--- config.mk ---
export PLATFORM = ihp-sg13g2
export DESIGN_NAME = mem_arbiter
export DESIGN_NICKNAME = d
export VERILOG_FILES = /design/src/rtl/mem_arb_pkg.sv /design/src/rtl/mem_arb_pick.sv /design/src/rtl/mem_arbiter.sv
export SDC_FILE = /design/constraint.sdc
export NUM_CORES = 1
export LEC_CHECK = 0
export BUFFER_PORTS_ARGS = -buffer_cell sg13g2_buf_2
export CAP_MARGIN = 0
export CORE_MARGIN = 25
export CORE_UTILIZATION = 44
export DETAILED_ROUTE_END_ITERATION = 8
export PLACE_DENSITY = 0.75
export SETUP_SLACK_MARGIN = 0.5
export SYNTH_ARGS = -nofsm -noshare
export SYNTH_HDL_FRONTEND = slang
export SYNTH_SLANG_ARGS = --single-unit
--- constraint.sdc ---
create_clock -name clk -period 1.5 [get_ports clk]
set_input_delay 0.45 -clock clk [delete_from_list [all_inputs] [get_ports clk]]
set_output_delay 0.45 -clock clk [all_outputs]
set_load 0.01 [all_outputs]
--- src/rtl/mem_arb_pkg.sv ---
// Shared definitions for the memory arbiter: FSM state encoding, port IDs and default widths.
package mem_arb_pkg;

   localparam int unsigned DEF_DATA_W = 32;
   localparam int unsigned DEF_ADDR_W = 32;

   localparam logic PORT_I = 1'b0;
   localparam logic PORT_D = 1'b1;

   typedef enum logic [2:0] {
      IDLE,
      RD_ADDR,
      RD_DATA,
      WR_SETUP,
      WR_STROBE,
      WR_HOLD
   } state_t;

endpackage

--- src/rtl/mem_arb_pick.sv ---
// Combinational grant selector: a tie goes to whichever port was not granted last.
module mem_arb_pick
   import mem_arb_pkg::*;
(
   input  logic i_req,
   input  logic d_req,
   input  logic last,
   output logic grant
);

   always_comb begin
      grant = PORT_D;
      if (i_req && d_req) begin
         grant = (last == PORT_D) ? PORT_I : PORT_D;
      end else if (i_req) begin
         grant = PORT_I;
      end
   end

endmodule

--- src/rtl/mem_arbiter.sv ---
// Two-port (instruction fetch / data) arbiter in front of a single asynchronous RAM.
// Define MEM_ARBITER_RR_EN for round-robin ties; otherwise the data port has fixed priority.
module mem_arbiter
   import mem_arb_pkg::*;
#(
   parameter int unsigned DATA_W = DEF_DATA_W,
   parameter int unsigned ADDR_W = DEF_ADDR_W
) (
   input  logic              clk,
   input  logic              rst_n,
   input  logic              i_req,
   input  logic [ADDR_W-1:0] i_addr,
   output logic              i_ack,
   output logic [DATA_W-1:0] i_rdata,
   input  logic              d_req,
   input  logic              d_we,
   input  logic [ADDR_W-1:0] d_addr,
   input  logic [DATA_W-1:0] d_wdata,
   output logic              d_ack,
   output logic [DATA_W-1:0] d_rdata,
   output logic [ADDR_W-1:0] ram_addr,
   output logic              ram_read_n,
   output logic              ram_write,
   output logic              ram_oe,
   output logic [DATA_W-1:0] ram_wdata,
   output logic              ram_wdata_en,
   input  logic [DATA_W-1:0] ram_rdata
);

   state_t state, state_next;
   logic   gnt_port, cur_port, last_grant;
   logic   any_req, grant_we, rd_next, wr_next;

   assign any_req  = i_req | d_req;
   assign grant_we = (gnt_port == PORT_D) && d_we;

`ifdef MEM_ARBITER_RR_EN
   always_ff @(posedge clk or negedge rst_n) begin
      if (!rst_n) begin
         last_grant <= PORT_D;
      end else if (state == IDLE && any_req) begin
         last_grant <= gnt_port;
      end
   end
`else
   // Pretending I was granted last makes every tie resolve to D.
   assign last_grant = PORT_I;
`endif

   mem_arb_pick u_pick (
      .i_req (i_req),
      .d_req (d_req),
      .last  (last_grant),
      .grant (gnt_port)
   );

   always_comb begin
      state_next = state;
      unique case (state)
         IDLE:      if (any_req) state_next = grant_we ? WR_SETUP : RD_ADDR;
         RD_ADDR:   state_next = RD_DATA;
         RD_DATA:   state_next = IDLE;
         WR_SETUP:  state_next = WR_STROBE;
         WR_STROBE: state_next = WR_HOLD;
         WR_HOLD:   state_next = IDLE;
         default:   state_next = IDLE;
      endcase
   end

   assign rd_next = (state_next == RD_ADDR) || (state_next == RD_DATA);
   assign wr_next = (state_next == WR_SETUP) || (state_next == WR_STROBE) ||
                    (state_next == WR_HOLD);

   // RAM controls are registered from the next state so they are glitch-free.
   always_ff @(posedge clk or negedge rst_n) begin
      if (!rst_n) begin
         state        <= IDLE;
         cur_port     <= PORT_D;
         i_ack        <= 1'b0;
         d_ack        <= 1'b0;
         i_rdata      <= '0;
         d_rdata      <= '0;
         ram_addr     <= '0;
         ram_wdata    <= '0;
         ram_read_n   <= 1'b1;
         ram_write    <= 1'b0;
         ram_oe       <= 1'b0;
         ram_wdata_en <= 1'b0;
      end else begin
         state        <= state_next;
         i_ack        <= 1'b0;
         d_ack        <= 1'b0;
         ram_read_n   <= !rd_next;
         ram_oe       <= rd_next;
         ram_wdata_en <= wr_next;
         ram_write    <= (state_next == WR_STROBE);
         case (state)
            IDLE: begin
               if (any_req) begin
                  cur_port <= gnt_port;
                  ram_addr <= (gnt_port == PORT_D) ? d_addr : i_addr;
                  if (grant_we) ram_wdata <= d_wdata;
               end
            end
            RD_DATA: begin
               if (cur_port == PORT_D) begin
                  d_rdata <= ram_rdata;
                  d_ack   <= 1'b1;
               end else begin
                  i_rdata <= ram_rdata;
                  i_ack   <= 1'b1;
               end
            end
            WR_HOLD: d_ack <= 1'b1;
            default: ;
         endcase
      end
   end

endmodule
--- ihp-sg13g2_excerpts/config.mk ---
# Some lines of ihp-sg13g2/config.mk
# The design's config.mk overrides what is set with ?=.
export DONT_USE_CELLS += \
sg13g2_lgcp_1 \
sg13g2_sighold \
sg13g2_slgcp_1 \
sg13g2_dfrbp_2
export CORE_MARGIN ?= 17.5
export PLACE_DENSITY ?= 0.65
export MIN_ROUTING_LAYER    ?= Metal2
export MAX_ROUTING_LAYER    ?= Metal5
--- ihp-sg13g2_excerpts/tech.lef ---
# Some lines of ihp-sg13g2/lef/sg13g2_tech.lef
LAYER Metal2
  TYPE ROUTING ;
  DIRECTION VERTICAL ;
  PITCH 0.48 ;
  WIDTH 0.20 ;
END Metal2
LAYER Metal3
  TYPE ROUTING ;
  DIRECTION HORIZONTAL ;
  PITCH 0.42 ;
  WIDTH 0.20 ;
END Metal3
LAYER Metal4
  TYPE ROUTING ;
  DIRECTION VERTICAL ;
  PITCH 0.48 ;
  WIDTH 0.20 ;
END Metal4
LAYER Metal5
  TYPE ROUTING ;
  DIRECTION HORIZONTAL ;
  PITCH 0.42 ;
  WIDTH 0.20 ;
END Metal5
# Some lines of ihp-sg13g2/lef/sg13g2_stdcell.lef
SITE CoreSite
  CLASS CORE ;
  SIZE 0.48 BY 3.78 ;
END CoreSite
--- ihp-sg13g2_excerpts/setRC.tcl ---
# Some lines of ihp-sg13g2/setRC.tcl
# kohm/um and pF/um, for estimates until the routed wires are extracted.
set_layer_rc -layer Metal2 -resistance 2.53519E-03 -capacitance 1.69121E-04
set_layer_rc -layer Metal3 -resistance 1.54329E-03 -capacitance 1.82832E-04
set_layer_rc -layer Metal4 -resistance 6.31424E-04 -capacitance 1.66454E-04
set_layer_rc -layer Metal5 -resistance 6.84051E-04 -capacitance 8.57431E-05
set_wire_rc -signal -resistance 2.07259E-03 -capacitance 1.73072E-04
set_wire_rc -clock -resistance 2.48603E-03 -capacitance 1.44812E-04
--- ihp-sg13g2_excerpts/cells.lib ---
/* Excerpt of the cell library that the flow read, with its values unchanged. Cells: for some kinds
   of gate, the type with the most total area after synthesis (run 1). Some cells of the worst setup
   path after layout (run 1) are included. Delay tables are given for some arcs of that path. The
   other tables are samples, cut to their first index points. Other cells, attributes and tables are
   omitted. */
/* ihp-sg13g2/lib/sg13g2_stdcell_typ_1p20V_25C.lib */
library (sg13g2_stdcell_typ_1p20V_25C) {
  delay_model : table_lookup;
  capacitive_load_unit (1,pf);
  leakage_power_unit : "1pW";
  time_unit : "1ns";
  voltage_unit : "1V";
  nom_temperature : 25;
  nom_voltage : 1.2;
  operating_conditions (sg13g2_stdcell_typ_1p20V_25C) {
    process : 1;
    temperature : 25;
    voltage : 1.2;
  }
  lu_table_template (TIMING_DELAY_7x7ds1) {
    variable_1 : input_net_transition;
    variable_2 : total_output_net_capacitance;
  }
  power_lut_template (passive_POWER_7x1ds1) {
    variable_1 : input_transition_time;
  }
  cell (sg13g2_buf_2) {
    area : 9.072;
    pin (X) {
      direction : "output";
      function : "A";
      max_capacitance : 0.6;
      timing () {
        related_pin : "A";
        timing_sense : positive_unate;
        timing_type : combinational;
        cell_rise (TIMING_DELAY_7x7ds1) {
          index_1 ("0.0186, 0.0966, 0.174, 0.3294, 0.6408, 1.263, 2.5074");
          index_2 ("0.001, 0.0468, 0.078, 0.1296, 0.216, 0.36, 0.6");
          values ( \
            "0.0560683, 0.126202, 0.169967, 0.241918, 0.362315, 0.562233, 0.895548", \
            "0.0935084, 0.164723, 0.20844, 0.280341, 0.400506, 0.601202, 0.934418", \
            "0.117733, 0.190429, 0.234213, 0.306203, 0.42641, 0.626761, 0.960431", \
            "0.152792, 0.229717, 0.272788, 0.344359, 0.46425, 0.664215, 0.997503", \
            "0.200937, 0.287749, 0.330368, 0.401223, 0.520785, 0.719891, 1.05289", \
            "0.26609, 0.368462, 0.411913, 0.48229, 0.601108, 0.800279, 1.13212", \
            "0.354724, 0.48041, 0.528316, 0.600564, 0.719995, 0.917843, 1.24889" \
          );
        }
      }
    }
    pin (A) {
      direction : "input";
      capacitance : 0.00261926;
      rise_capacitance : 0.002663;
      fall_capacitance : 0.00257552;
    }
  }
  cell (sg13g2_buf_8) {
    area : 23.5872;
    cell_leakage_power : 692.69;
    pin (X) {
      direction : "output";
      function : "A";
      max_capacitance : 2.4;
    }
    pin (A) {
      direction : "input";
      capacitance : 0.00856578;
      rise_capacitance : 0.00870885;
      fall_capacitance : 0.00842272;
    }
  }
  cell (sg13g2_dfrbpq_1) {
    area : 48.9888;
    cell_leakage_power : 510.516;
    pin (Q) {
      direction : "output";
      function : "IQ";
      max_capacitance : 0.3;
      timing () {
        related_pin : "CLK";
        timing_sense : non_unate;
        timing_type : rising_edge;
        cell_rise (TIMING_DELAY_7x7ds1) {
          index_1 ("0.0186, 0.0966, 0.174, 0.3294, 0.6408, 1.263, 2.5074");
          index_2 ("0.001, 0.0234, 0.039, 0.0648, 0.108, 0.18, 0.3");
          values ( \
            "0.156312, 0.221556, 0.264872, 0.336742, 0.456284, 0.655461, 0.98727", \
            "0.193883, 0.259702, 0.303134, 0.374646, 0.494267, 0.693571, 1.02603", \
            "0.219552, 0.28525, 0.328671, 0.400172, 0.519756, 0.718981, 1.05283", \
            "0.258003, 0.323679, 0.367198, 0.438686, 0.558207, 0.75734, 1.0894", \
            "0.313349, 0.378983, 0.422406, 0.494019, 0.613563, 0.812697, 1.14462", \
            "0.389671, 0.455303, 0.498808, 0.570266, 0.689911, 0.889149, 1.22102", \
            "0.492522, 0.55849, 0.601935, 0.673454, 0.793027, 0.992345, 1.32417" \
          );
        }
      }
    }
    pin (CLK) {
      direction : "input";
      capacitance : 0.00276968;
      rise_capacitance : 0.00296935;
      fall_capacitance : 0.00253673;
      internal_power () {
        rise_power (passive_POWER_7x1ds1) {
          index_1 ("0.0186, 0.0966");
          values ( \
            "0.0110468, 0.0106605" \
          );
        }
      }
    }
    pin (D) {
      direction : "input";
      capacitance : 0.00141962;
      rise_capacitance : 0.00140953;
      fall_capacitance : 0.00142972;
    }
    pin (RESET_B) {
      direction : "input";
      capacitance : 0.00508666;
      rise_capacitance : 0.00509659;
      fall_capacitance : 0.00507838;
    }
    ff (IQ,IQN) {
      clear : "RESET_B'";
      clocked_on : "CLK";
      next_state : "D";
    }
  }
  cell (sg13g2_mux2_1) {
    area : 18.144;
    cell_leakage_power : 246.339;
    pin (X) {
      direction : "output";
      function : "(!S*A0)+(S*A1)";
      max_capacitance : 0.3;
    }
    pin (A0) {
      direction : "input";
      capacitance : 0.00278055;
      rise_capacitance : 0.00282301;
      fall_capacitance : 0.00273808;
    }
    pin (A1) {
      direction : "input";
      capacitance : 0.00288461;
      rise_capacitance : 0.0029269;
      fall_capacitance : 0.00284232;
    }
    pin (S) {
      direction : "input";
      capacitance : 0.00505031;
      rise_capacitance : 0.00509659;
      fall_capacitance : 0.00500403;
    }
  }
  cell (sg13g2_nand2b_1) {
    area : 9.072;
    cell_leakage_power : 128.618;
    pin (Y) {
      direction : "output";
      function : "!(!A_N*B)";
      max_capacitance : 0.3;
    }
    pin (A_N) {
      direction : "input";
      capacitance : 0.00224218;
      rise_capacitance : 0.0022721;
      fall_capacitance : 0.00221226;
    }
    pin (B) {
      direction : "input";
      capacitance : 0.00302537;
      rise_capacitance : 0.00314371;
      fall_capacitance : 0.00290704;
    }
  }
}
# Word level (Yosys, flattened, before mapping)
# Index checks and enable logic that the tools add are counted.
# totals
reg_bits	138
# op_classes
eq_ne	10
muxes	10
n_bitwise	2
n_reduce_logical	11
# ops
operator	n
32-bit 2-to-1 mux	1
3-bit by 2-bit equality test with 1-bit output (second input constant)	4
3-bit equality test (second input constant)	4
3-bit case mux with 4 select lines	1
3-bit by 1-bit equality test with 1-bit output (second input constant)	2
2-bit AND reduction	3
1-bit 2-to-1 mux	5
3-bit zero test	1
1-bit logical OR	3
3-bit 2-to-1 mux	1
3-bit AND reduction	1
1-bit logical AND	2
2-bit 2-to-1 mux	1
1-bit case mux with 2 select lines	1
1-bit zero test	1
1-bit inverter	1
1-bit OR	1

# Longest topological paths before layout
# Gate-level depths: netlist (run 1).
# logic_depth
ltp_word	9
ltp_mapped	5
mapped_depth_nobuf	3

# Hierarchy
# Synthesis (run 1) repeated with hierarchy kept, for this count alone.
# unflattened
hier_cells	346
hier_area_um2	10164.2
# by_module_without_submodules
mod	n_inst	cells_per_inst	area_per_inst_um2	seq_area_each_um2
mem_arbiter	1	344	10147.9	6760.5
mem_arb_pick	1	2	16.3	0.0

# Worst setup path before layout (run 1)
# No wires, ideal clock.
# synth_path
path_kind	input to register
start	in d_req
end	reg ram_addr[10]
setup_ps	122
t_arrival_ps	1126
t_required_ps	1378
path_slack_ps	252
cell_stages	5
path_cell_list	nand2b_1 buf_1 buf_1 mux2_1 mux2_1
# synth_between
elab_chain_len	3
# synth_lines
element	line	source
start, declared	mem_arbiter.sv:15	input logic d_req,
1-bit logical AND	mem_arb_pick.sv:13	if (i_req && d_req) begin
1-bit 2-to-1 mux	mem_arb_pick.sv:13	
32-bit 2-to-1 mux	mem_arbiter.sv:101	ram_addr <= (gnt_port == PORT_D) ? d_addr : i_addr;
end signal, assigned	mem_arbiter.sv:101	
end, declared	mem_arbiter.sv:21	output logic [ADDR_W-1:0] ram_addr,
# Several ways; a longest one is shown, not always the timed one.
# A chain may end at the register's enable or synchronous reset.

# Worst setup path after layout (run 1)
# layout_path
start	reg i_ack
end	out i_ack
# layout_lines
element	line	source
start, declared	mem_arbiter.sv:13	output logic i_ack,
start signal, assigned	mem_arbiter.sv:79	i_ack <= 1'b0;
start signal, assigned	mem_arbiter.sv:91	i_ack <= 1'b0;
start signal, assigned	mem_arbiter.sv:111	i_ack <= 1'b1;
# No word-level cell between the ends.

# The excerpt's cells in the synthesized netlist (run 1)
# synth_cells_by_type
cell_type	n	area_um2
dfrbpq_1	138	6760.5
mux2_1	157	2848.6
buf_8	6	141.5
buf_2	4	36.3
nand2b_1	4	36.3
types not in the excerpt (15)	36	373.8
all cells	345	10196.9

# Slew, load and delay along the final worst setup path (run 1)
# Loads are pin plus wire capacitance. Wire resistance can move a delay away from a plain table lookup.
# layout_path_start
path_kind	register to output
launch_clk_at_ns	0.3578
# layout_arcs
cell_type	arc	edges	wire_delay_in_ns	input_transition_ns	fanout	load_pF	cell_delay_ns
dfrbpq_1	CLK -> Q	rise -> rise	0.0000	0.0264	1	0.0164	0.2048
buf_2	A -> X	rise -> rise	0.0004	0.0746	1	0.0199	0.1121
# layout_capture
t_arrival_ns	0.6754
t_required_ns	1.0500
path_slack_ns	0.3746

==> results of run 1 <==
[logic make-up (layout without fill, tap and decap cells)]
family | count (synthesis) | in the layout | share of synthesized area
flip-flops | 138 | 138 | 0.663
AO/OA/AOI/OAI | 3 | 3 | 0.00267
AND/OR/NAND/NOR | 20 | 20 | 0.0192
buffers and inverters | 24 | 528 | 0.0299
multiplexers | 160 | 160 | 0.285
[sequential cells by signal (all words and copies together) (netlist names)]
register,count
d_rdata,32
i_rdata,32
ram_addr,32
ram_wdata,32
state,3
cur_port,1
d_ack,1
i_ack,1
ram_oe,1
ram_read_n,1
ram_wdata_en,1
ram_write,1
[cell usage after synthesis]
library cell / number / area (µm²)
sg13g2_or2_1: 1 / 9.07
sg13g2_a21oi_1: 3 / 27.2
sg13g2_or3_2: 1 / 14.5
sg13g2_inv_1: 4 / 21.8
sg13g2_nand2b_1: 4 / 36.3
sg13g2_nand3_1: 3 / 27.2
sg13g2_mux2_1: 157 / 2850
sg13g2_buf_4: 4 / 58.1
sg13g2_buf_1: 5 / 36.3
sg13g2_and2_1: 1 / 9.07
sg13g2_nor3_1: 3 / 27.2
sg13g2_inv_4: 1 / 10.9
sg13g2_nor4_2: 1 / 21.8
sg13g2_mux2_2: 3 / 59.9
sg13g2_nand2_1: 4 / 29.0
sg13g2_nor2b_1: 1 / 9.07
sg13g2_dfrbpq_1: 138 / 6760
sg13g2_nand3b_1: 1 / 12.7
sg13g2_buf_2: 4 / 36.3
sg13g2_buf_8: 6 / 142
[power by group]
group,internal (W),switching [W]
Clock,0.00318,0.00145
Sequential,0.00775,0.000941
Combinational,0.00488,0.00249
Total,0.0158,0.00488
[per-layer routing]
| layer | share of wire | vias up | global-route usage |
|---|---|---|---|
| Metal3 | 0.44 | 114 | 0.157 |
| Metal1 | - | 2339 | - |
| Metal4 | 0.021 | 2 | 0.00179 |
| Metal2 | 0.54 | 2352 | 0.224 |
| Metal5 | 0.000059 | - | 0 |
[per-stage QoR]
stage	total power, W	worst slack, ns
after floorplan	0.0105	0.434
after global placement	0.0123	0.145
after detailed placement	0.0124	0.112
after CTS	0.0183	0.379
after global routing	0.0214	0.331
final	0.0207	0.375
[worst max-delay path by stage]
stage          slack (ns)  cells after the start           from            end
6_report             0.37                      1          i_ack          i_ack
5_1_grt              0.33                      1  ram_wdata[21]  ram_wdata[21]
4_1_cts              0.38                      1  ram_wdata[17]  ram_wdata[17]
3_5_place_dp         0.11                      6          d_req    ram_addr[9]
3_3_place_gp         0.14                      6          d_req    ram_addr[9]
2_1_floorplan        0.43                      5          d_req   ram_addr[10]
[worst register-to-register path, stage delays in order, from the launching register on]
cell and delay (ns):
sg13g2_dfrbpq_2 0.22, sg13g2_inv_4 0.04, sg13g2_nor4_2 0.18, sg13g2_buf_8 0.16, sg13g2_buf_8 0.09, sg13g2_buf_16 0.07
sg13g2_mux2_1 0.17
[cell type report]
cell class | count | area, µm² | share of cell area
Inverter | 5 | 34.5 | 0.00198
Timing Repair Buffer | 464 | 5710 | 0.329
Clock inverter | 10 | 54.4 | 0.00313
Clock buffer | 49 | 1500 | 0.0866
Multi-Input combinational cell | 183 | 3150 | 0.182
Sequential cell | 138 | 6910 | 0.398
[repair_timing]
item | 4_1_cts | 5_1_grt
resized for setup | 89 | 149
endpoints found under the setup margin | 258 | 248
setup buffers | 97 | 43
pin swaps | 3 | 2
==> flow_summary.rst, run 1 <==
.. list-table::
   :header-rows: 1

   * - Metric
     - Value
   * - Cell area after layout
     - ~17000 µm²
   * - Worst-case reg-to-reg path depth
     - 6
   * - Setup tns final
     - 0 ns
   * - Data required time at the worst endpoint
     - 1.05 ns
   * - Worst setup SP type
     - register
   * - Floorplan Core Area
     - roughly 22000 µm²
   * - Number of placed I/O pins
     - 267
   * - Hold Violations, Final
     - 0
   * - Number of fill cells in the layout
     - 760
   * - Core Rows
     - 39
   * - Final number of max-transition violations
     - 0
   * - Max frequency
     - about 900 MHz
   * - Length of the first detailed-routing pass in iterations
     - 4
   * - Kind of cell with the highest combined delay on the critical path
     - flip-flops
   * - Wirelength, routed
     - 33.7 mm
   * - Leading cell type in the layout, fill and taps excluded
     - sg13g2_buf_2
   * - Number of violations of the max-capacitance limit
     - 0
   * - Non-filler instance count after layout
     - ~850
   * - Slowest library cell on the worst path
     - sg13g2_dfrbpq_1
   * - Period minus WS final
     - about 1.1 ns
   * - Final nets
     - a little under 1000
   * - Worst clock skew
     - between 0.015 and 0.02 ns
   * - Combined buffer and inverter count along the critical path
     - 1
   * - Final routed DRC violation total
     - 0
   * - Max-fanout violation count
     - 1
   * - Status
     - finished, violations left
   * - Critical Path Max Stage Delay
     - ~0.2 ns
   * - Worst Hold Launch
     - d_req
   * - Total CTS buffers
     - 49
   * - Metal3 wire length
     - approximately 15 mm
   * - Relative max-transition margin
     - 0.893
   * - Cell area after placement
     - 12800 µm²
   * - Transition time of the tightest slew-check pin
     - around 0.27 ns
   * - Summed instance area of the synthesized netlist
     - 10200 µm²
   * - Critical Path, Cell by Cell
     - buf_2
   * - Critical path start-end classification
     - reg -> out
   * - Final antenna-violating net count
     - 0
   * - Reg2reg setup slack
     - around 0.46 ns
   * - Ys Warns
     - 1
   * - WL/cell
     - about 40 µm
   * - Number of tap instances
     - 0
   * - Unique cell type count in the Yosys netlist
     - 20
   * - Total congestion overflow
     - 0
   * - Worst hold path cell count
     - 2
   * - Flop and latch count out of synthesis
     - 138
   * - Clock Path Buffers
     - 3
   * - First-pass GRT wire length
     - between 40 and 50 mm
   * - Starting DRC count in detailed routing
     - between 300 and 400
   * - Violations in the final reports
     - max-fanout violations
   * - Count of buffers inserted at the top-level ports
     - between 200 and 300
   * - Clock insertion delay at the later pin of the skew report
     - 0.37 ns
   * - Launch point of the worst reg-to-reg path
     - state[1]
   * - Clock-pin slew on the worst setup and hold paths
     - ~0.03 ns
   * - DR WL Metal4
     - 696 µm
   * - Pwr per Cell Area
     - 1190 nW/µm²
   * - Via count normalized by instance count
     - between 5 and 6
   * - Fin crit share
     - 0.750
   * - CP Capture Type
     - output pin
   * - Mean area per synthesized cell
     - roughly 30 µm²
   * - Total Die Area
     - roughly 41000 µm²
   * - Initial antenna violation count
     - 0
   * - Number of vias in the routed layout
     - 4807
   * - Endpoint arrival time on the critical path
     - 0.68 ns
   * - IR Drop Worst-Case VDD
     - 0.0218 V
   * - Total clock sinks
     - roughly 140
   * - CTS tree
     - done
   * - Placed instance count
     - 650
   * - Die Span X
     - just over 200 µm
   * - Routability congestion estimate
     - 0.608
   * - Area overhead of the layout relative to synthesis
     - 70.3%
   * - Cell at the root of the clock tree
     - sg13g2_buf_8
   * - CTS hold repair buffers
     - 0
   * - Class of the tightest hold or removal check
     - in -> reg
   * - Total track usage
     - 0.0939
   * - Die Y-Extent
     - slightly above 200 µm
   * - Detail Placement HPWL
     - about 21 mm
   * - CTS HTree Levels
     - 5
   * - WHS Endpoint
     - cur_port
   * - Crit-path max FO
     - 1
   * - Post-Syn Nets
     - 478
   * - Sequential fraction of the synthesis area
     - 0.663
   * - Synthesized instance count
     - around 350
   * - Setup repair after global routing missed its margin
     - yes
   * - Metal2 WL
     - roughly 18 mm
   * - Initial Utilization
     - 0.456
   * - Ratio of cells with drive above 1 in the final layout
     - 0.528
   * - Commonest cells after routing, fill and taps aside
     - 195 x sg13g2_buf_2, 162 x sg13g2_buf_1, 157 x sg13g2_mux2_1, 122 x sg13g2_buf_8, 85 x sg13g2_dfrbpq_2
   * - Worst slack on hold paths
     - 0.253 ns
   * - Vias in the first global route
     - 5102
   * - Maximum number of pins on one net before global-route repair
     - 17
   * - P_leak
     - about 540 nW
   * - Post-layout util
     - 0.777
   * - Final setup violation count
     - 0
   * - Number of diodes
     - 0
   * - Reg2Reg Capture Point
     - d_rdata[3]
(Power assumes the default switching activity.)
==> run 2: changes to the inputs <==
- PLACE_DENSITY: 0.75 -> 0.78
- clock period: 1.5 -> 1 ns (I/O delays scaled with it)
==> run 2 against run 1 <==
The run ends with max-fanout violations, negative setup slack unresolved. Setup slack got worse by 0.46 ns. Clock skew fell by 0.0058 ns. Register-to-register slack got worse by 0.55 ns. Flip-flop and latch count did not move. Hold slack lost 0.13 ns. Sequential share of layout area down 1.8 points. Non-clock buffer count is 36 higher. First-iteration DRC count is 19% higher. Combinational power is 60% higher. Critical path type is now reg -> reg. Largest power group unchanged.
==> flow_summary.rst, run 2 (same netlist as run 1, synthesis figures left out) <==
.. list-table::
   :header-rows: 1

   * - Metric
     - Value
   * - Status
     - finished, violations left
   * - Violations in the final reports
     - max-fanout violations, negative setup slack
   * - Number of vias in the routed layout
     - 5084 (+5.8%)
   * - CTS HTree Levels
     - 5 (unchanged)
   * - Critical path start-end classification
     - reg -> reg
   * - P_leak
     - 520 nW (-3.4%)
   * - Total congestion overflow
     - 0 (unchanged)
   * - Share of power burned in registers
     - 0.410 (-0.010)
   * - Routability congestion estimate
     - 0.603 (-0.89%)
   * - Final routed DRC violation total
     - 0 (unchanged)
   * - Crit-path max FO
     - 8 (+7)
   * - Final antenna-violating net count
     - 0 (unchanged)
   * - Period minus WS final
     - 1.09 ns
   * - Clock Path Buffers
     - 3 (unchanged)
   * - Count of buffers inserted at the top-level ports
     - 266 (unchanged)
   * - Fin crit share
     - 1.09
   * - Commonest cells after routing, fill and taps aside
     - 198 x sg13g2_buf_2, 167 x sg13g2_buf_1, 157 x sg13g2_mux2_1, 149 x sg13g2_buf_8, 82 x sg13g2_dfrbpq_2
   * - Total CTS buffers
     - 49 (unchanged)
   * - Max-fanout violation count
     - 1 (unchanged)
   * - Die Span X
     - 202 µm (unchanged)
   * - Endpoint arrival time on the critical path
     - 1.33 ns (+0.65 ns)
   * - Initial Utilization
     - 0.456 (unchanged)
   * - Switching pwr
     - 0.00756 W (+55%)
   * - Wirelength, routed
     - 34.8 mm (+3.5%)
   * - Clock power share
     - 0.218 (-0.006)
   * - Switching part of the total
     - 0.239 (+0.00272)
   * - Worst clock skew
     - 0.0109 ns (-0.00576 ns)
   * - Number of violations of the max-capacitance limit
     - 0 (unchanged)
   * - Reg2reg setup slack
     - -0.09 ns (-0.55 ns)
   * - Capture point of the critical path
     - i_rdata[22]
   * - Final setup violation count
     - 87 (+87)
   * - Pwr per Cell Area
     - 1750 nW/µm² (+47%)
   * - IR Drop Worst-Case VDD
     - 0.0405 V (+86%)
   * - Reg2Reg Capture Point
     - i_rdata[22]
   * - Ratio of cells with drive above 1 in the final layout
     - 0.542 (+0.0147)
   * - Initial antenna violation count
     - 0 (unchanged)
   * - Number of diodes
     - 0 (unchanged)
   * - Max frequency
     - 919 MHz
   * - Number of tap instances
     - 0 (unchanged)
   * - Data required time at the worst endpoint
     - 1.24 ns (+0.19 ns)
   * - Setup repair after global routing missed its margin
     - yes
   * - CTS tree
     - done
   * - Number of placed I/O pins
     - 267 (unchanged)
   * - Floorplan Core Area
     - 22400 µm² (unchanged)
   * - Worst-case reg-to-reg path depth
     - 7 (+1)
   * - Starting DRC count in detailed routing
     - 370 (+19%)
   * - Worst setup SP type
     - register
   * - Total Die Area
     - 40900 µm² (unchanged)
   * - Final nets
     - 1010 (+3.7%)
   * - Die Y-Extent
     - 202 µm (unchanged)
   * - Relative max-transition margin
     - 0.901 (+0.00837)
   * - Leading cell type in the layout, fill and taps excluded
     - sg13g2_buf_2
   * - Vias in the first global route
     - 5148 (+0.90%)
   * - Non-filler instance count after layout
     - 885 (+4.2%)
   * - Final number of max-transition violations
     - 0 (unchanged)
   * - Placed instance count
     - 660 (+1.5%)
   * - Via count normalized by instance count
     - 5.74 (+1.5%)
   * - Transition time of the tightest slew-check pin
     - 0.248 ns (-0.0210 ns)
   * - Launch point of the worst reg-to-reg path
     - state[1]
   * - Total track usage
     - 0.0968 (+0.00298)
   * - Overall power
     - 0.0317 W (+53%)
   * - Maximum number of pins on one net before global-route repair
     - 17 (unchanged)
   * - Clock insertion delay at the later pin of the skew report
     - 0.37 ns (about the same)
   * - Cell at the root of the clock tree
     - sg13g2_buf_8
   * - WL/cell
     - 39.4 µm (-0.74%)
   * - Area overhead of the layout relative to synthesis
     - 78.1%
   * - CP startpoint
     - state[1]
   * - First-pass GRT wire length
     - 43.6 mm (+2.5%)
   * - Gate power share
     - 0.372 (+0.016)
   * - Worst path setup slack after routing
     - -0.0876 ns (-0.462 ns)
   * - Clock-pin slew on the worst setup and hold paths
     - 0.03 ns (about the same)
   * - Class of the tightest hold or removal check
     - in -> reg
   * - Total clock sinks
     - 138 (unchanged)
   * - Core Rows
     - 39 (unchanged)
   * - Internal cell power
     - 0.0241 W (+53%)
   * - Hold Violations, Final
     - 0 (unchanged)
   * - Length of the first detailed-routing pass in iterations
     - 4 (unchanged)
   * - Detail Placement HPWL
     - 21.0 mm (+2.2%)
   * - CP Capture Type
     - register
-- run 2: changes by cell type in the layout (fill, tap and decap cells not counted), sizes merged --
cell  delta
buf     +36
-- run 2: worst min path at each step --
stage | from | to | cells past startpoint
global route | d_wdata[16] | ram_wdata[16] | 2
detailed placement | cur_port | cur_port | 2
finish | d_wdata[16] | ram_wdata[16] | 2
global placement | cur_port | cur_port | 2
CTS | d_wdata[28] | ram_wdata[28] | 2
floorplan | state[2] | ram_oe | 1
-- run 2: layout make-up --
class / instances / area, µm²
clock buffers: 49 / 1500
clock inverters: 10 / 54.4
repair buffers: 500 / 6480
multi-input cells: 183 / 3170
flip-flops and latches: 138 / 6910
inverters: 5 / 41.7
fillers: 648 / 4200
-- run 2: per-layer routing --
| layer | vias to the layer above | track usage | routed length [µm] | part of all wire |
|---|---|---|---|---|
| Metal3 | 147 | 0.147 | 14100 | 0.40 |
| Metal4 | 4 | 0.00275 | 1110 | 0.032 |
| Metal1 | 2420 | - | - | - |
| Metal5 | - | 0 | 24 | 0.00069 |
| Metal2 | 2513 | 0.249 | 19600 | 0.56 |
-- run 2: power by group through the flow --
| stage | Sequential (W) | Combinational (W) | Clock (W) |
|---|---|---|---|
| 2_1_floorplan | 0.0126 | 0.00292 | 0 |
| 3_3_place_gp | 0.0122 | 0.00674 | 0 |
| 4_1_cts | 0.0124 | 0.00956 | 0.00679 |
| 3_5_place_dp | 0.0123 | 0.00688 | 0 |
| 6_report | 0.0130 | 0.0118 | 0.00692 |
| 5_1_grt | 0.0132 | 0.0124 | 0.00721 |
-- run 2: timing repair --
| item | 4_1_cts | 5_1_grt |
|---|---|---|
| setup endpoints to repair | 309 | 272 |
| setup buffers | 125 | 41 |
| pin swaps | 5 | 7 |
| hold buffers | 0 | 0 |
| resized for setup | 110 | 117 |
-- run 2: worst max-delay path, cell delays in order (launching register included) --
cell and delay [ns]:
sg13g2_dfrbpq_2 0.19, sg13g2_buf_2 0.08, sg13g2_nor2b_2 0.10, sg13g2_nand3b_1 0.14, sg13g2_buf_8 0.14, sg13g2_buf_16 0.09
sg13g2_buf_16 0.08, sg13g2_mux2_1 0.15
-- run 2: per-stage QoR --
stage	setup TNS [ns]	area (µm²)	util	hold slack [ns]	setup WS [ns]
floorplan	-1.58	10300	-	0.278	-0.0493
detailed placement	-4.93	13400	0.601	0.305	-0.221
global route	-5.95	18200	0.812	0.0983	-0.121
finish	-2.60	18200	0.812	0.126	-0.0876
CTS	-0.281	16900	0.756	0.106	-0.0390
global placement	-2.30	13400	0.601	0.302	-0.0583
==> run 3: changes to the inputs <==
- PLACE_DENSITY: 0.78 -> 0.87
==> run 3 against run 2 <==
The run still ends with max-fanout violations, negative setup slack unresolved. Via count about the same. Routed wire length increased by 1.5%. Sequential share of layout area increased by 0.63 points. First-iteration DRC count decreased by 1.9%. Cell count increased by 0.23%. Clock power increased by 1%. Die area unchanged. Critical path depth decreased by 1. Critical path type unchanged. Critical endpoint is now i_rdata[14]. Largest cell class unchanged.
==> flow_summary.rst, run 3 (same netlist as run 1, synthesis figures left out) <==
.. list-table::
   :header-rows: 1

   * - Metric
     - Value
   * - Detail Placement HPWL
     - 21.7 mm (+3.1%)
   * - Via count normalized by instance count
     - 5.73 (-0.21%)
   * - Hold Violations, Final
     - 0 (unchanged)
   * - Critical Path, Cell by Cell
     - buf_8, nor2b_2, nand3b_1, buf_8, buf_8, mux2_1
   * - Kind of cell with the highest combined delay on the critical path
     - buffers and inverters
   * - Number of violations of the max-capacitance limit
     - 0 (unchanged)
   * - Class of the tightest hold or removal check
     - in -> async
   * - Maximum number of pins on one net before global-route repair
     - 17 (unchanged)
   * - Relative max-transition margin
     - 0.932 (+0.0306)
   * - Transition time of the tightest slew-check pin
     - 0.172 ns (-0.0768 ns)
   * - Placed instance count
     - 667 (+1.1%)
   * - Die Y-Extent
     - 202 µm (unchanged)
   * - Total congestion overflow
     - 0 (unchanged)
   * - Setup tns final
     - -2.07 ns (+0.534 ns)
   * - Die Span X
     - 202 µm (unchanged)
   * - P_leak
     - 531 nW (+2.0%)
   * - Final setup violation count
     - 57 (-34%)
   * - Setup Slack @ Placement
     - -0.113 ns (+0.108 ns)
   * - Floorplan Core Area
     - 22400 µm² (unchanged)
   * - Data required time at the worst endpoint
     - 1.24 ns (about the same)
   * - Cell type with the highest occurrence count on the critical path
     - sg13g2_buf_8
   * - DR WL Metal4
     - 1.03 mm (-7.1%)
   * - Metal2 WL
     - 19.4 mm (-1.1%)
   * - Period minus WS final
     - 1.08 ns (-0.00458 ns)
   * - Number of vias in the routed layout
     - 5085 (+0.020%)
   * - Non-filler instance count after layout
     - 887 (+0.23%)
   * - Core Rows
     - 39 (unchanged)
   * - Crit-path max FO
     - 8 (unchanged)
   * - Worst slack on hold paths
     - 0.130 ns (+0.00467 ns)
   * - Critical path start-end classification
     - reg -> reg
   * - Initial Utilization
     - 0.456 (unchanged)
   * - Violations in the final reports
     - max-fanout violations, negative setup slack
   * - Initial antenna violation count
     - 0 (unchanged)
   * - Commonest cells after routing, fill and taps aside
     - 196 x sg13g2_buf_2, 176 x sg13g2_buf_1, 156 x sg13g2_mux2_1, 143 x sg13g2_buf_8, 86 x sg13g2_dfrbpq_2
   * - Total track usage
     - 0.100 (+0.00322)
   * - Pwr per Cell Area
     - 1770 nW/µm² (+1.3%)
   * - Clock-pin slew on the worst setup and hold paths
     - 0.03 ns (about the same)
   * - Number of diodes
     - 0 (unchanged)
   * - Status
     - finished, violations left
   * - Setup repair after global routing missed its margin
     - yes
   * - Starting DRC count in detailed routing
     - 363 (-1.9%)
   * - Cell at the root of the clock tree
     - sg13g2_buf_8
   * - Critical Path Max Stage Delay
     - 0.22 ns (+0.03 ns)
   * - CTS HTree Levels
     - 5 (unchanged)
   * - Worst setup SP type
     - register
   * - Combined buffer and inverter count along the critical path
     - 3 (-1)
   * - Number of tap instances
     - 0 (unchanged)
   * - Total CTS buffers
     - 49 (unchanged)
   * - Overall power
     - 0.0316 W (-0.26%)
   * - WL/cell
     - 39.9 µm (+1.3%)
   * - IR Drop Worst-Case VDD
     - 0.0189 V (-53%)
   * - First-pass GRT wire length
     - 44.9 mm (+3.1%)
   * - Total clock sinks
     - 138 (unchanged)
   * - Worst path setup slack after routing
     - -0.0830 ns (+0.00458 ns)
   * - Clock insertion delay at the later pin of the skew report
     - 0.38 ns (about the same)
   * - Vias in the first global route
     - 5193 (+0.87%)
   * - Worst clock skew
     - 0.0208 ns (+0.00994 ns)
   * - Final routed DRC violation total
     - 0 (unchanged)
   * - Area overhead of the layout relative to synthesis
     - 75.4%
   * - Leading cell type in the layout, fill and taps excluded
     - sg13g2_buf_2
   * - Metal3 wire length
     - 15.0 mm (+6.1%)
   * - Highest routed metal layer
     - Metal4
   * - Count of buffers inserted at the top-level ports
     - 266 (unchanged)
   * - Fin crit share
     - 1.08 (-0.00458)
   * - Ratio of cells with drive above 1 in the final layout
     - 0.534 (-0.00799)
   * - Slowest library cell on the worst path
     - sg13g2_dfrbpq_2
   * - Number of placed I/O pins
     - 267 (unchanged)
   * - Total Die Area
     - 40900 µm² (unchanged)
   * - Length of the first detailed-routing pass in iterations
     - 4 (unchanged)
   * - Endpoint arrival time on the critical path
     - 1.32 ns (about the same)
   * - CP Capture Type
     - register
   * - Final nets
     - 1012 (+0.20%)
   * - Final number of max-transition violations
     - 0 (unchanged)
   * - Max frequency
     - 923 MHz (+0.42%)
   * - Wirelength, routed
     - 35.4 mm (+1.5%)
   * - CTS tree
     - done
   * - Clock Path Buffers
     - 3 (unchanged)
   * - Max-fanout violation count
     - 1 (unchanged)
   * - CTS hold repair buffers
     - 0 (unchanged)
   * - Final antenna-violating net count
     - 0 (unchanged)
   * - Routability congestion estimate
     - 0.624 (+3.4%)
==> run 3: changes by cell type in the layout (fill, tap and decap cells not counted), moves of 2 or more <==
cell and change:
sg13g2_buf_8 -6, sg13g2_dfrbpq_2 +4, sg13g2_buf_16 -6, sg13g2_dfrbpq_1 -4, sg13g2_buf_1 +9, sg13g2_buf_2 -2, sg13g2_nor3_2 -2, sg13g2_nor3_1 +2
sg13g2_buf_4 +7
==> run 3: area by class of cell <==
class | count | area, µm²
sequential | 138 | 6920
timing repair buffer | 502 | 6220
fill | 668 | 4480
multi-input combinational | 183 | 3150
clock buffer | 49 | 1500
clock inverter | 10 | 54.4
inverter | 5 | 39.9
==> run 3: path summary, 6_finish.rpt <==
kind	start	end	slack (ns)	depth (start not counted)
setup / recovery	state[1]	i_rdata[14]	-0.08	6
hold reg to reg	state[2]	ram_oe	0.30	1
min in group clk	d_wdata[20]	ram_wdata[20]	0.13	2
setup reg to reg	state[1]	i_rdata[14]	-0.08	6
hold / removal	rst_n	d_rdata[13]	0.13	1
max in group asynchronous	rst_n	d_rdata[3]	0.51	3
==> run 3: report_power, final <==
part | internal (W) | switching (W)
Combinational | 0.00761 | 0.00398
Clock | 0.00477 | 0.00222
Sequential | 0.0116 | 0.00143
Total | 0.0240 | 0.00762
==> run 3: metal layers <==
metal	track usage	up-vias
Metal1	-	2426
Metal2	0.256	2484
Metal3	0.154	175
Metal4	0.000422	0
Metal5	0	-
==> run 3: per-stage QoR <==
step	utilization	instance area (µm²)
after floorplan	-	10300
after global placement	0.597	13400
after detailed placement	0.598	13400
after CTS	0.742	16600
after global routing	0.800	17900
final	0.800	17900
==> run 3: repair_timing <==
action / CTS / global route
gates cloned: 0 / 0
setup buffers: 112 / 49
resized for setup: 102 / 111
endpoints found under the setup margin: 355 / 272
pin swaps: 4 / 2
==> run 3: worst register-to-register path, stage by stage, from the launching register on <==
cell and delay, ns:
sg13g2_dfrbpq_2 0.22, sg13g2_buf_8 0.09, sg13g2_nor2b_2 0.11, sg13g2_nand3b_1 0.16, sg13g2_buf_8 0.14, sg13g2_buf_8 0.10, sg13g2_mux2_1 0.16
